[src/rtl/axis_pkg.sv]
// -----------------------------------------------------------------------------
// axis_pkg
// Shared definitions for the AXI-Stream header arbiter slice.
//   axis_state_e : arbiter FSM encoding (IDLE / HDR / DATA)
// -----------------------------------------------------------------------------
package axis_pkg;

   typedef enum logic [1:0] {
      IDLE = 2'd0,
      HDR  = 2'd1,
      DATA = 2'd2
   } axis_state_e;

endpackage

[src/rtl/rr_arbiter.sv]
// -----------------------------------------------------------------------------
// rr_arbiter
// Combinational round-robin pick. Searches req starting at last_grant+1
// (modulo N_REQ) and returns the first requester found.
// Ports:
//   req        : request vector, one bit per requester
//   last_grant : index of the most recently served requester
//   grant      : winning index (0 when no request is present)
//   any_req    : high when at least one request bit is set
// -----------------------------------------------------------------------------
module rr_arbiter
   import axis_pkg::*;
#(
   parameter int N_REQ = 4,
   parameter int IDX_W = $clog2(N_REQ)
) (
   input  logic [N_REQ-1:0] req,
   input  logic [IDX_W-1:0] last_grant,
   output logic [IDX_W-1:0] grant,
   output logic             any_req
);

   logic [IDX_W-1:0] idx;

   // Walk the ring from farthest to nearest so the nearest hit is the last
   // assignment and therefore the winner.
   always_comb begin
      grant   = '0;
      idx     = '0;
      any_req = |req;
      for (int k = N_REQ; k >= 1; k--) begin
         idx = IDX_W'((int'(last_grant) + k) % N_REQ);
         if (req[idx]) begin
            grant = idx;
         end
      end
   end

endmodule

[src/rtl/axi_stream_header_arbiter.sv]
// -----------------------------------------------------------------------------
// axi_stream_header_arbiter
// Round-robin arbiter granting one of N_REQ requesters the header channel and
// then the data channel for a whole packet. Only the FSM state, grant_idx and
// last_grant are registered; the mux path is purely combinational.
//
// Handshake rule (all channels): a transfer happens on a rising clk edge where
// valid and ready are both high. Valid never depends on ready; the arbiter
// forwards the granted requester's valid downstream and the downstream ready
// back to the granted requester only, all other readies stay 0.
//
// Ports:
//   clk, rst_n                                 : clock, async active-low reset
//   s_valid_insert/s_ready_insert              : per-requester header handshake
//   s_header_insert/s_keep_insert              : packed headers / header keeps
//   s_valid_in/s_ready_in/s_last_in            : per-requester data handshake
//   s_data_in/s_keep_in                        : packed data / data keeps
//   m_valid_insert/m_header_insert/m_keep_insert, m_ready_insert : header out
//   m_valid_in/m_data_in/m_keep_in/m_last_in, m_ready_in         : data out
//   grant_idx                                  : current owner
//   busy                                       : high in HDR or DATA
//   state_dbg                                  : FSM state for observation
// -----------------------------------------------------------------------------
module axi_stream_header_arbiter
   import axis_pkg::*;
#(
   parameter int DATA_WD      = 32,
   parameter int DATA_BYTE_WD = DATA_WD / 8,
   parameter int N_REQ        = 4
) (
   input  logic                            clk,
   input  logic                            rst_n,
   input  logic [N_REQ-1:0]                s_valid_insert,
   output logic [N_REQ-1:0]                s_ready_insert,
   input  logic [N_REQ*DATA_WD-1:0]        s_header_insert,
   input  logic [N_REQ*DATA_BYTE_WD-1:0]   s_keep_insert,
   input  logic [N_REQ-1:0]                s_valid_in,
   output logic [N_REQ-1:0]                s_ready_in,
   input  logic [N_REQ-1:0]                s_last_in,
   input  logic [N_REQ*DATA_WD-1:0]        s_data_in,
   input  logic [N_REQ*DATA_BYTE_WD-1:0]   s_keep_in,
   output logic                            m_valid_insert,
   output logic [DATA_WD-1:0]              m_header_insert,
   output logic [DATA_BYTE_WD-1:0]         m_keep_insert,
   input  logic                            m_ready_insert,
   output logic                            m_valid_in,
   output logic [DATA_WD-1:0]              m_data_in,
   output logic [DATA_BYTE_WD-1:0]         m_keep_in,
   output logic                            m_last_in,
   input  logic                            m_ready_in,
   output logic [$clog2(N_REQ)-1:0]        grant_idx,
   output logic                            busy,
   output axis_state_e                     state_dbg
);

   localparam int IDX_W = $clog2(N_REQ);

   axis_state_e      state, state_nxt;
   logic [IDX_W-1:0] grant_nxt;
   logic [IDX_W-1:0] last_grant, last_grant_nxt;
   logic [IDX_W-1:0] arb_grant;
   logic             arb_any;

   // Only headers compete; a requester with data but no header never wins.
   rr_arbiter #(
      .N_REQ (N_REQ),
      .IDX_W (IDX_W)
   ) u_rr (
      .req        (s_valid_insert),
      .last_grant (last_grant),
      .grant      (arb_grant),
      .any_req    (arb_any)
   );

   // Reset value of last_grant makes requester 0 the first one searched.
   always_ff @(posedge clk or negedge rst_n) begin
      if (!rst_n) begin
         state      <= IDLE;
         grant_idx  <= '0;
         last_grant <= IDX_W'(N_REQ - 1);
      end else begin
         state      <= state_nxt;
         grant_idx  <= grant_nxt;
         last_grant <= last_grant_nxt;
      end
   end

   always_comb begin
      state_nxt      = state;
      grant_nxt      = grant_idx;
      last_grant_nxt = last_grant;
      s_ready_insert = '0;
      s_ready_in     = '0;
      m_valid_insert = 1'b0;
      m_valid_in     = 1'b0;
      // Payload fields follow the owner at all times; valids qualify them.
      m_header_insert = s_header_insert[grant_idx*DATA_WD +: DATA_WD];
      m_keep_insert   = s_keep_insert[grant_idx*DATA_BYTE_WD +: DATA_BYTE_WD];
      m_data_in       = s_data_in[grant_idx*DATA_WD +: DATA_WD];
      m_keep_in       = s_keep_in[grant_idx*DATA_BYTE_WD +: DATA_BYTE_WD];
      m_last_in       = s_last_in[grant_idx];

      case (state)
         IDLE: begin
            if (arb_any) begin
               grant_nxt = arb_grant;
               state_nxt = HDR;
            end
         end
         HDR: begin
            m_valid_insert            = s_valid_insert[grant_idx];
            s_ready_insert[grant_idx] = m_ready_insert;
            if (m_valid_insert && m_ready_insert) begin
               state_nxt = DATA;
            end
         end
         DATA: begin
            m_valid_in            = s_valid_in[grant_idx];
            s_ready_in[grant_idx] = m_ready_in;
            if (m_valid_in && m_ready_in && m_last_in) begin
               state_nxt      = IDLE;
               last_grant_nxt = grant_idx;
            end
         end
         default: begin
            state_nxt = IDLE;
         end
      endcase
   end

   assign busy      = (state != IDLE);
   assign state_dbg = state;

endmodule

[config.mk]
export PLATFORM = asap7
export DESIGN_NAME = axi_stream_header_arbiter
export DESIGN_NICKNAME = d
export VERILOG_FILES = /design/src/rtl/axis_pkg.sv /design/src/rtl/rr_arbiter.sv /design/src/rtl/axi_stream_header_arbiter.sv
export SDC_FILE = /design/constraint.sdc
export NUM_CORES = 1
export LEC_CHECK = 0
export BUFFER_PORTS_ARGS = -buffer_cell BUFx4_ASAP7_75t_R
export CORE_AREA = 1 1 12.3 12.5
export CORNER = TC
export DETAILED_ROUTE_END_ITERATION = 8
export DIE_AREA = 0 0 13.3 13.5
export PLACE_DENSITY = 0.89
export SYNTH_ARGS = -nofsm -noshare
export SYNTH_HDL_FRONTEND = slang
export SYNTH_SLANG_ARGS = --single-unit
export TNS_END_PERCENT = 50
[constraint.sdc]
# times in ps, capacitances in fF
create_clock -name clk -period 480 [get_ports clk]
set_input_delay 96 -clock clk [delete_from_list [all_inputs] [get_ports clk]]
set_output_delay 96 -clock clk [all_outputs]
set_load 5 [all_outputs]
==> flow_metrics.py, run 1 <==
metrics = {
    "run_status": {
        "status": "completed",
    },
    "detailed_routing": {
        "routed_wl_um": 2110,
        "first_iter_violations": 155,
        "wl_m4_um": 362,
        "wl_m2_um": 605,
        "route.vias.total": 6559,
        "ant_nets": 0,
        "vias_per_cell": 6.61,
        "drtPass1Iterations": 4,
        "wl_per_cell_um": 2.13,
        "post-route-drc-count": 0,
        "dr_wl_m3_um": 821,
    },
    "timing": {
        "min_period_ps": 476,
        "worstMarginPinSlew_ps": 219,
        "min_period_over_period": 0.991,
        "setup_tns_ps": 0,
        "whs_ps": 48.1,
        "clock-skew-final_ps": 0.997,
        "setup_violations": 0,
        "slew_viol_final": 0,
        "slew-limit-headroom": 0.316,
        "fmax_mhz": 2100,
        "rsz0062_at_grt": "false",
        "finalHoldViolCount": 0,
    },
    "power": {
        "powerDensity_nw_per_um2": 14300,
        "seqPwrFrac": 0.030,
        "netSwitchingFraction": 0.464,
        "p_leak_nw": 92.8,
        "power_frac_comb": 0.957,
        "peakVddDrop_uv": 10400,
        "internal_power_uw": 695,
        "switching_power_uw": 601,
        "clockPowerShare": 0.013,
    },
    "place": {
        "placedCellCount": 989,
        "placed_cell_area_um2": 90.4,
        "port_buffers": 391,
        "gp_congestion": 0.574,
        "hpwlAfterDp_um": 1770,
    },
    "synthesis": {
        "synthCells": 553,
        "yosysWarnings": 1,
        "synth_area_um2": 50.8,
        "synth.ff_latch_count": 6,
        "synth.distinct_cells": 23,
        "syn_area_per_cell_um2": 0.0918,
        "ys_seq_area_frac": 0.0448,
    },
    "finish": {
        "final_cells": 992,
        "layout-drive-gt1-share": 0.775,
        "n_antenna_cell": 0,
        "fin_area_um2": 90.8,
        "multiInputGateArea_um2": 44.0,
        "finalNetCount": 1214,
        "synthToLayoutAreaGrowth_pct": 78.9,
        "nFillCells": 742,
        "register_area_um2": 2.27,
    },
    "setup_path": {
        "worstSetupPathType": "reg2out",
        "path_cells": "BUFx6f > AND2x2 > AO21x1 > OR2x2 > OA21x2 > BUFx4",
        "regToRegSetupSlack_ps": 114,
        "cp.arrival_ps": 380,
        "critPathLaunch": "grant_idx[0]",
        "required_ps": 384,
        "crit_path_end_kind": "output port",
        "reg2regPathDepth": 5,
        "worstPathMaxFanout": 114,
        "critPathSlowestCell": "DFFASRHQNx1",
        "r2r_start": "grant_idx[0]",
        "crit_path_start_kind": "flip-flop",
        "crit-reg2reg-capture": "last_grant[1]",
        "slowest_delay_ps": 76,
    },
    "die": {
        "die_w_um": 13.3,
        "die-area_um2": 180,
        "rows": 42,
        "io_pins": 392,
        "chipHeight_um": 13.5,
        "start_util": 0.398,
        "design.core.area_um2": 127,
    },
    "hold_path": {
        "hp-class": "in2async",
    },
    "clock_tree": {
        "numCtsBuffers": 3,
        "cts-root-buf": "BUFx4",
        "cts_tree": "built",
        "clock_latency_ps": 45,
        "cts-htree-levels": 1,
        "numClockSinks": 6,
        "cts_resized": 0,
        "clk_pin_slew_ps": 12,
        "cts_setup_buffers": 0,
        "cts_hold_buf": 0,
        "cts_buffer_depth": 2,
    },
    "job": {
        "maxCapViolations": 0,
    },
    "global_route": {
        "grt_overflow": 0,
        "grt_pass1_wl_um": 3120,
        "grt_usage": 0.136,
        "grt_max_degree": 115,
        "grt_pass1_vias": 6115,
    },
}
[flip-flops by register name, indices dropped and copies added (netlist names)]
signal      flops
grant_idx       2
last_grant      2
state_dbg       2
[cell type report]
type	instances	share of cell area
Tie cell	6	0.00289
Tap cell	84	0.0270
Inverter	14	0.00739
Clock buffer	3	0.00337
Timing Repair Buffer	398	0.449
Sequential cell	6	0.0251
Multi-Input combinational cell	481	0.485
[synthesized netlist by cell type]
cell | instances | share of area
AND2x2 | 146 | 0.25
AO21x1 | 144 | 0.25
OA21x2 | 76 | 0.15
OR2x2 | 73 | 0.13
BUFx2 | 48 | 0.069
INVx1 | 13 | 0.011
AND3x1 | 11 | 0.019
NAND2x1 | 9 | 0.016
DFFASRHQNx1 | 6 | 0.045
OA211x2 | 6 | 0.014
NOR2x1 | 4 | 0.0069
AO221x1 | 3 | 0.0086
AO32x1 | 2 | 0.0046
BUFx6f | 2 | 0.0057
OR5x1 | 2 | 0.0046
AOI211x1 | 1 | 0.0034
AOI221x1 | 1 | 0.0040
BUFx4f | 1 | 0.0023
INVx2 | 1 | 0.0011
OAI21x1 | 1 | 0.0023
OR3x1 | 1 | 0.0017
OR4x1 | 1 | 0.0020
TIEHIx1 | 1 | 0.00086
[worst max-delay path, delay by kind of cell (launching register included)]
| family | cells | cell delay [ps] |
|---|---|---|
| AOI/OAI and AO/OA | 2 | 40 |
| buffers and inverters | 2 | 76 |
| and+or+nand+nor | 2 | 81 |
| DFF | 1 | 76 |
[power by group through the flow]
| stage | Sequential [mW] | Combinational, mW | Clock [mW] |
|---|---|---|---|
| floorplan | 0.0339 | 0.921 | 0 |
| global placement | 0.0393 | 1.24 | 0 |
| detailed placement | 0.0397 | 1.24 | 0 |
| CTS | 0.0394 | 1.24 | 0.0164 |
| global route | 0.0401 | 1.28 | 0.0171 |
| finish | 0.0395 | 1.24 | 0.0165 |
[metal layers]
metal / part of all wire / global-route usage
M5: 0.15 / 0.105
M2: 0.29 / 0.267
M6: 0 / 0
M4: 0.17 / 0.0834
M7: 0 / 0
M3: 0.39 / 0.225
[logic make-up (layout without fill, tap and decap cells)]
family	after synthesis	count (layout)	synth area share
DFF	6	6	0.0448
other	1	6	0.000862
AOI/OAI and AO/OA	234	234	0.438
buffers and inverters	65	415	0.0893
and+or+nand+nor	247	247	0.427
[per-stage QoR]
step	util	setup slack, ps	power (mW)
2_1_floorplan	-	151	0.955
3_3_place_gp	0.709	97.3	1.28
3_5_place_dp	0.709	95.3	1.28
4_1_cts	0.712	44.9	1.30
5_1_grt	0.713	30.2	1.34
6_report	0.713	4.34	1.30
[worst max path at each step]
stage                endpoint  cells past startpoint
3_3_place_gp   m_valid_insert                      5
3_5_place_dp   m_valid_insert                      5
2_1_floorplan   m_data_in[29]                      7
5_1_grt          m_keep_in[0]                      4
6_report        m_data_in[13]                      6
4_1_cts        m_valid_insert                      5
[cell usage in the layout (no fill, tap or decap)]
master and count:
NOR2x1 4, BUFx4 394, AOI221x1 1, BUFx6f 3, AO32x1 2, BUFx3 3, OR3x1 1, DFFASRHQNx1 6
BUFx10 1, AOI211x1 1, OR5x1 2, AO21x1 144, INVx4 1, NAND2x1 9, OA211x2 6, OR2x2 73
OA21x2 76, TIEHIx1 6, AO221x1 3, INVx2 1, OR4x1 1, AND2x4 2, INVx1 12, AND2x2 144
AND3x1 11, OAI21x1 1
No activity file was read; power rests on OpenSTA's default activity.
==> run 2, diff against run 1 <==
- BUFFER_PORTS_ARGS: -buffer_cell BUFx4_ASAP7_75t_R -> default
- CORE_AREA: 1 1 12.3 12.5 -> 1 1 12.5 12.7
- DIE_AREA: 0 0 13.3 13.5 -> 0 0 13.5 13.7
- DONT_BUFFER_PORTS: default -> 1
- PLACE_DENSITY: 0.89 -> 0.59
==> flow_metrics.py, run 2 (same netlist as run 1, synthesis figures left out) <==
metrics = {
    "timing": {
        "finalHoldViolCount": 0,
        "fin_ws_ps": 25.6,
        "rsz0062_at_grt": "false",
        "fmax_mhz": 2200,
        "slew-limit-headroom": 0.255,
        "setup_tns_ps": 0,
        "min_period_ps": 454,
        "setup_violations": 0,
        "min_period_over_period": 0.947,
        "slew_viol_final": 0,
        "worstMarginPinSlew_ps": 238,
        "clock-skew-final_ps": 1.37,
        "whs_ps": 21.5,
    },
    "finish": {
        "finalNetCount": 823,
        "n_antenna_cell": 0,
        "synthToLayoutAreaGrowth_pct": -0.0863,
        "fin_util": 0.382,
        "layout-drive-gt1-share": 0.605,
        "final_cells": 603,
        "fin_area_um2": 50.7,
        "final_cell_mix": "AND2x2 (146), AO21x1 (144), OA21x2 (76)",
        "final_common_cell": "AND2x2",
    },
    "clock_tree": {
        "cts_buffer_depth": 2,
        "cts_resized": 0,
        "numCtsBuffers": 3,
        "numClockSinks": 6,
        "cts_tree": "built",
        "cts-htree-levels": 1,
        "cts_setup_buffers": 0,
        "clk_pin_slew_ps": 12,
        "cts-root-buf": "BUFx4",
        "clock_latency_ps": 45,
        "cts_hold_buf": 0,
    },
    "job": {
        "maxCapViolations": 0,
    },
    "global_route": {
        "grtUsagem3": 0.169,
        "grt_usage": 0.102,
        "grt_use_m2": 0.190,
        "grt_pass1_vias": 4695,
        "grt_overflow": 0,
        "grtUsagem4": 0.0788,
        "grt_max_degree": 162,
        "grt_pass1_wl_um": 2460,
        "busiest_layer": "M2",
    },
    "detailed_routing": {
        "wl_per_cell_um": 2.81,
        "post-route-drc-count": 0,
        "wl_m2_um": 490,
        "route.vias.total": 4879,
        "vias_per_cell": 8.09,
        "dr_wl_m3_um": 634,
        "drtPass1Iterations": 2,
        "routed_wl_um": 1690,
        "ant_nets": 0,
        "wl_m4_um": 346,
        "first_iter_violations": 164,
    },
    "setup_path": {
        "crit_path_end_kind": "output port",
        "reg2regPathDepth": 6,
        "critPathLaunch": "grant_idx[0]",
        "cp.arrival_ps": 358,
        "worstPathMaxFanout": 161,
        "required_ps": 384,
        "worstSetupPathType": "reg2out",
        "r2r_start": "grant_idx[0]",
        "regToRegSetupSlack_ps": 137,
        "crit_path_start_kind": "flip-flop",
        "crit-reg2reg-capture": "last_grant[0]",
        "crit_end": "m_data_in[4]",
    },
    "place": {
        "hpwlAfterDp_um": 1410,
        "placedCellCount": 600,
        "preCtsSetupSlack_ps": 98.5,
        "port_buffers": 0,
        "placed_cell_area_um2": 50.4,
        "gp_congestion": 0.624,
    },
    "die": {
        "start_util": 0.382,
        "die-area_um2": 185,
        "design.core.area_um2": 133,
        "chipHeight_um": 13.7,
        "rows": 43,
        "die_w_um": 13.5,
        "io_pins": 392,
    },
    "power": {
        "power.total_mw": 1.00,
        "powerDensity_nw_per_um2": 19800,
        "p_leak_nw": 44.6,
        "peakVddDrop_uv": 5140,
    },
    "run_status": {
        "status": "completed",
    },
    "hold_path": {
        "hp-class": "in2async",
    },
}
## run 2: worst min path at each step
stage | from | depth (start not counted) | slack, ps | end
after floorplan | rst_n | 0 | 69 | last_grant[0]
after global routing | rst_n | 0 | 20 | last_grant[1]
after global placement | rst_n | 0 | 70 | last_grant[0]
after detailed placement | rst_n | 0 | 70 | last_grant[1]
after CTS | rst_n | 0 | 21 | last_grant[1]
final | rst_n | 0 | 21 | last_grant[1]
## run 2: metal layers
metal,share of wire,vias to the layer above
M1,-,1788
M2,0.29,2236
M3,0.37,600
M4,0.20,255
M5,0.13,0
M6,0,0
M7,0,-
## run 2: power by group
group	internal, mW	leakage, nW	switching (mW)
sequential	0.0257	1.09	0.0147
clock	0.0111	0.358	0.00527
combinational	0.411	43.2	0.534
## run 2: area by class of cell
| cell class | instances | area [um2] |
|---|---|---|
| multi-input cells | 481 | 43.9 |
| tie cells | 6 | 0.262 |
| clock buffers | 3 | 0.306 |
| fillers | 690 | 82.2 |
| flip-flops and latches | 6 | 2.27 |
| repair buffers | 7 | 0.787 |
| inverters | 14 | 0.671 |
| well taps | 86 | 2.51 |
## run 2: worst max-delay path: stages, from the launching register on
cell	delay, ps
DFFASRHQNx1	73
BUFx6f	49
AND2x2	60
AO21x1	23
OR2x2	23
OA21x2	26
==> run 3, diff against run 2 <==
- CORE_AREA: 1 1 12.5 12.7 -> 1 1 12.3 12.5
- DIE_AREA: 0 0 13.5 13.7 -> 0 0 13.3 13.5
- GPL_ROUTABILITY_DRIVEN: default -> 0
- PLACE_DENSITY: 0.59 -> 0.62
- SYNTH_HIERARCHICAL: default -> 1
- SYNTH_MINIMUM_KEEP_SIZE: default -> 0
==> flow_metrics.py, run 3 <==
metrics = {
    "clock_tree": {
        "cts_buffer_depth": 2,
        "cts-root-buf": "BUFx4",
        "cts_tree": "built",
        "cts_hold_buf": 0,
        "numClockSinks": 6,
        "numCtsBuffers": 3,
        "cts-htree-levels": 1,
        "clock_latency_ps": 45,
        "cts_setup_buffers": 0,
        "clk_pin_slew_ps": 11,
    },
    "finish": {
        "layout-drive-gt1-share": 0.595,
        "synthToLayoutAreaGrowth_pct": 0.283,
        "n_antenna_cell": 0,
        "final_common_cell": "AO21x1",
        "fin_util": 0.405,
        "fin_area_um2": 51.6,
        "nFillCells": 667,
        "final_cell_mix": "AO21x1 (147), AND2x2 (141), OA21x2 (75)",
        "finalNetCount": 834,
        "final_cells": 612,
    },
    "detailed_routing": {
        "routed_wl_um": 1680,
        "drtPass1Iterations": 4,
        "post-route-drc-count": 0,
        "route.vias.total": 4955,
        "vias_per_cell": 8.10,
        "first_iter_violations": 92,
        "wl_per_cell_um": 2.74,
        "ant_nets": 0,
    },
    "timing": {
        "clock-skew-final_ps": 1.13,
        "setup_violations": 23,
        "min_period_over_period": 1.03,
        "worstMarginPinSlew_ps": 306,
        "fmax_mhz": 2030,
        "slew-limit-headroom": 0.0430,
        "min_period_ps": 493,
        "rsz0062_at_grt": "false",
        "fin_ws_ps": -13.3,
        "finalHoldViolCount": 0,
        "slew_viol_final": 0,
    },
    "die": {
        "chipHeight_um": 13.5,
        "die-area_um2": 180,
        "design.core.area_um2": 127,
        "io_pins": 392,
        "die_w_um": 13.3,
        "rows": 42,
        "start_util": 0.404,
    },
    "synthesis": {
        "synth_top_area_frac": 0.250,
        "ys_seq_area_frac": 0.0442,
        "synth.ff_latch_count": 6,
        "synth_top_flop_cell": "DFFASRHQNx1",
        "synthCells": 566,
        "synth.distinct_cells": 23,
        "synth_area_um2": 51.5,
        "syn_area_per_cell_um2": 0.0909,
        "synth_area_leaders": "AO21x1 (25%), AND2x2 (25%), OA21x2 (15%)",
        "synthTopCellsByCount": "AO21x1 (147), AND2x2 (146), OA21x2 (75)",
        "yosysTopAreaCell": "AO21x1",
        "synth.most_common_cell": "AO21x1",
        "yosysWarnings": 33,
        "synth-async-reset-ratio": 1.00,
    },
    "run_status": {
        "status": "complete, but fails checks",
        "violations": "negative setup slack",
    },
    "setup_path": {
        "critPathTopFamily": "simple AND/OR/NAND/NOR gates",
        "crit-reg2reg-capture": "last_grant[0]",
        "crit_path_end_kind": "output port",
        "crit_path_start_kind": "flip-flop",
        "path_buf_inv": 1,
        "worstSetupPathType": "reg2out",
        "slowest_delay_ps": 73,
        "required_ps": 384,
        "reg2regPathDepth": 6,
        "critPathSlowestCell": "DFFASRHQNx1",
        "worstPathMaxFanout": 162,
        "critPathLaunch": "grant_idx[0]",
        "regToRegSetupSlack_ps": 156,
        "cp.arrival_ps": 397,
        "path_cells": "BUFx6f > AND2x2 > AO21x1 > OR2x2 > OA21x2",
        "r2r_start": "grant_idx[0]",
    },
    "power": {
        "p_leak_nw": 43.8,
        "power.total_mw": 1.02,
        "peakVddDrop_uv": 9770,
        "powerDensity_nw_per_um2": 19800,
    },
    "global_route": {
        "grt_max_degree": 163,
        "grt_overflow": 0,
        "grt_usage": 0.102,
        "grt_pass1_wl_um": 2410,
        "grt_pass1_vias": 4796,
    },
    "place": {
        "hpwlAfterDp_um": 1390,
        "placedCellCount": 609,
        "placed_cell_area_um2": 51.0,
        "port_buffers": 0,
    },
    "job": {
        "maxCapViolations": 0,
    },
    "hold_path": {
        "hp-class": "in2async",
    },
}
run 3: changes by cell type after synthesis, moves of 2 or more:
cell and delta:
NOR2x1 +2, OR3x1 +2, BUFx3 +3, INVx1 +5, AO21x1 +3, AO221x1 -2
OA211x2 +2
run 3: logic make-up after synthesis:
logic type / Yosys count / share of synthesized area
other cells: 1 / 0.000850
flops: 6 / 0.0442
compound gates: 234 / 0.427
simple gates: 254 / 0.434
buf+inv: 71 / 0.0938
run 3: area by class of cell:
type / count / area (um2) / share of cell area
Timing Repair Buffer: 6 / 0.816 / 0.0158
Multi-Input combinational cell: 488 / 44.6 / 0.864
Tie cell: 6 / 0.262 / 0.00509
Clock buffer: 3 / 0.306 / 0.00593
Inverter: 19 / 0.889 / 0.0172
Sequential cell: 6 / 2.27 / 0.0441
Tap cell: 84 / 2.45 / 0.0475
run 3: worst max-delay path by stage:
stage                     endpoint  slack, ps  cells after the start
5_1_grt              m_data_in[31]          8                      5
2_1_floorplan        m_data_in[30]        154                      7
3_3_place_gp      m_keep_insert[3]        105                      5
4_1_cts              m_data_in[31]         52                      5
6_report       m_header_insert[27]        -13                      5
3_5_place_dp         m_data_in[31]        103                      5
run 3: power breakdown:
| group | total [mW] | internal [mW] | switching (mW) |
|---|---|---|---|
| combinational | 0.972 | 0.424 | 0.548 |
| clock | 0.0163 | 0.0111 | 0.00519 |
| sequential | 0.0337 | 0.0250 | 0.00875 |
run 3: stage by stage:
stage	hold slack, ps	setup slack [ps]	setup TNS [ps]
after floorplan	69.0	154	0
after global placement	70.6	105	0
after detailed placement	70.6	103	0
after CTS	22.2	52.3	0
after global routing	21.4	7.96	0
final	23.5	-13.3	-212
run 3: what timing repair did:
action / 4_1_cts / 5_1_grt
endpoints found under the hold margin: 0 / 0
setup endpoints to repair: 0 / 21
resized for setup: 0 / 5
run 3: layer usage:
layer	vias up	wire [um]	global-route usage
M1	1814	-	-
M2	2279	508	0.203
M3	603	616	0.174
M4	259	314	0.0717
M5	0	237	0.0622
M6	0	0	0
M7	-	0	0
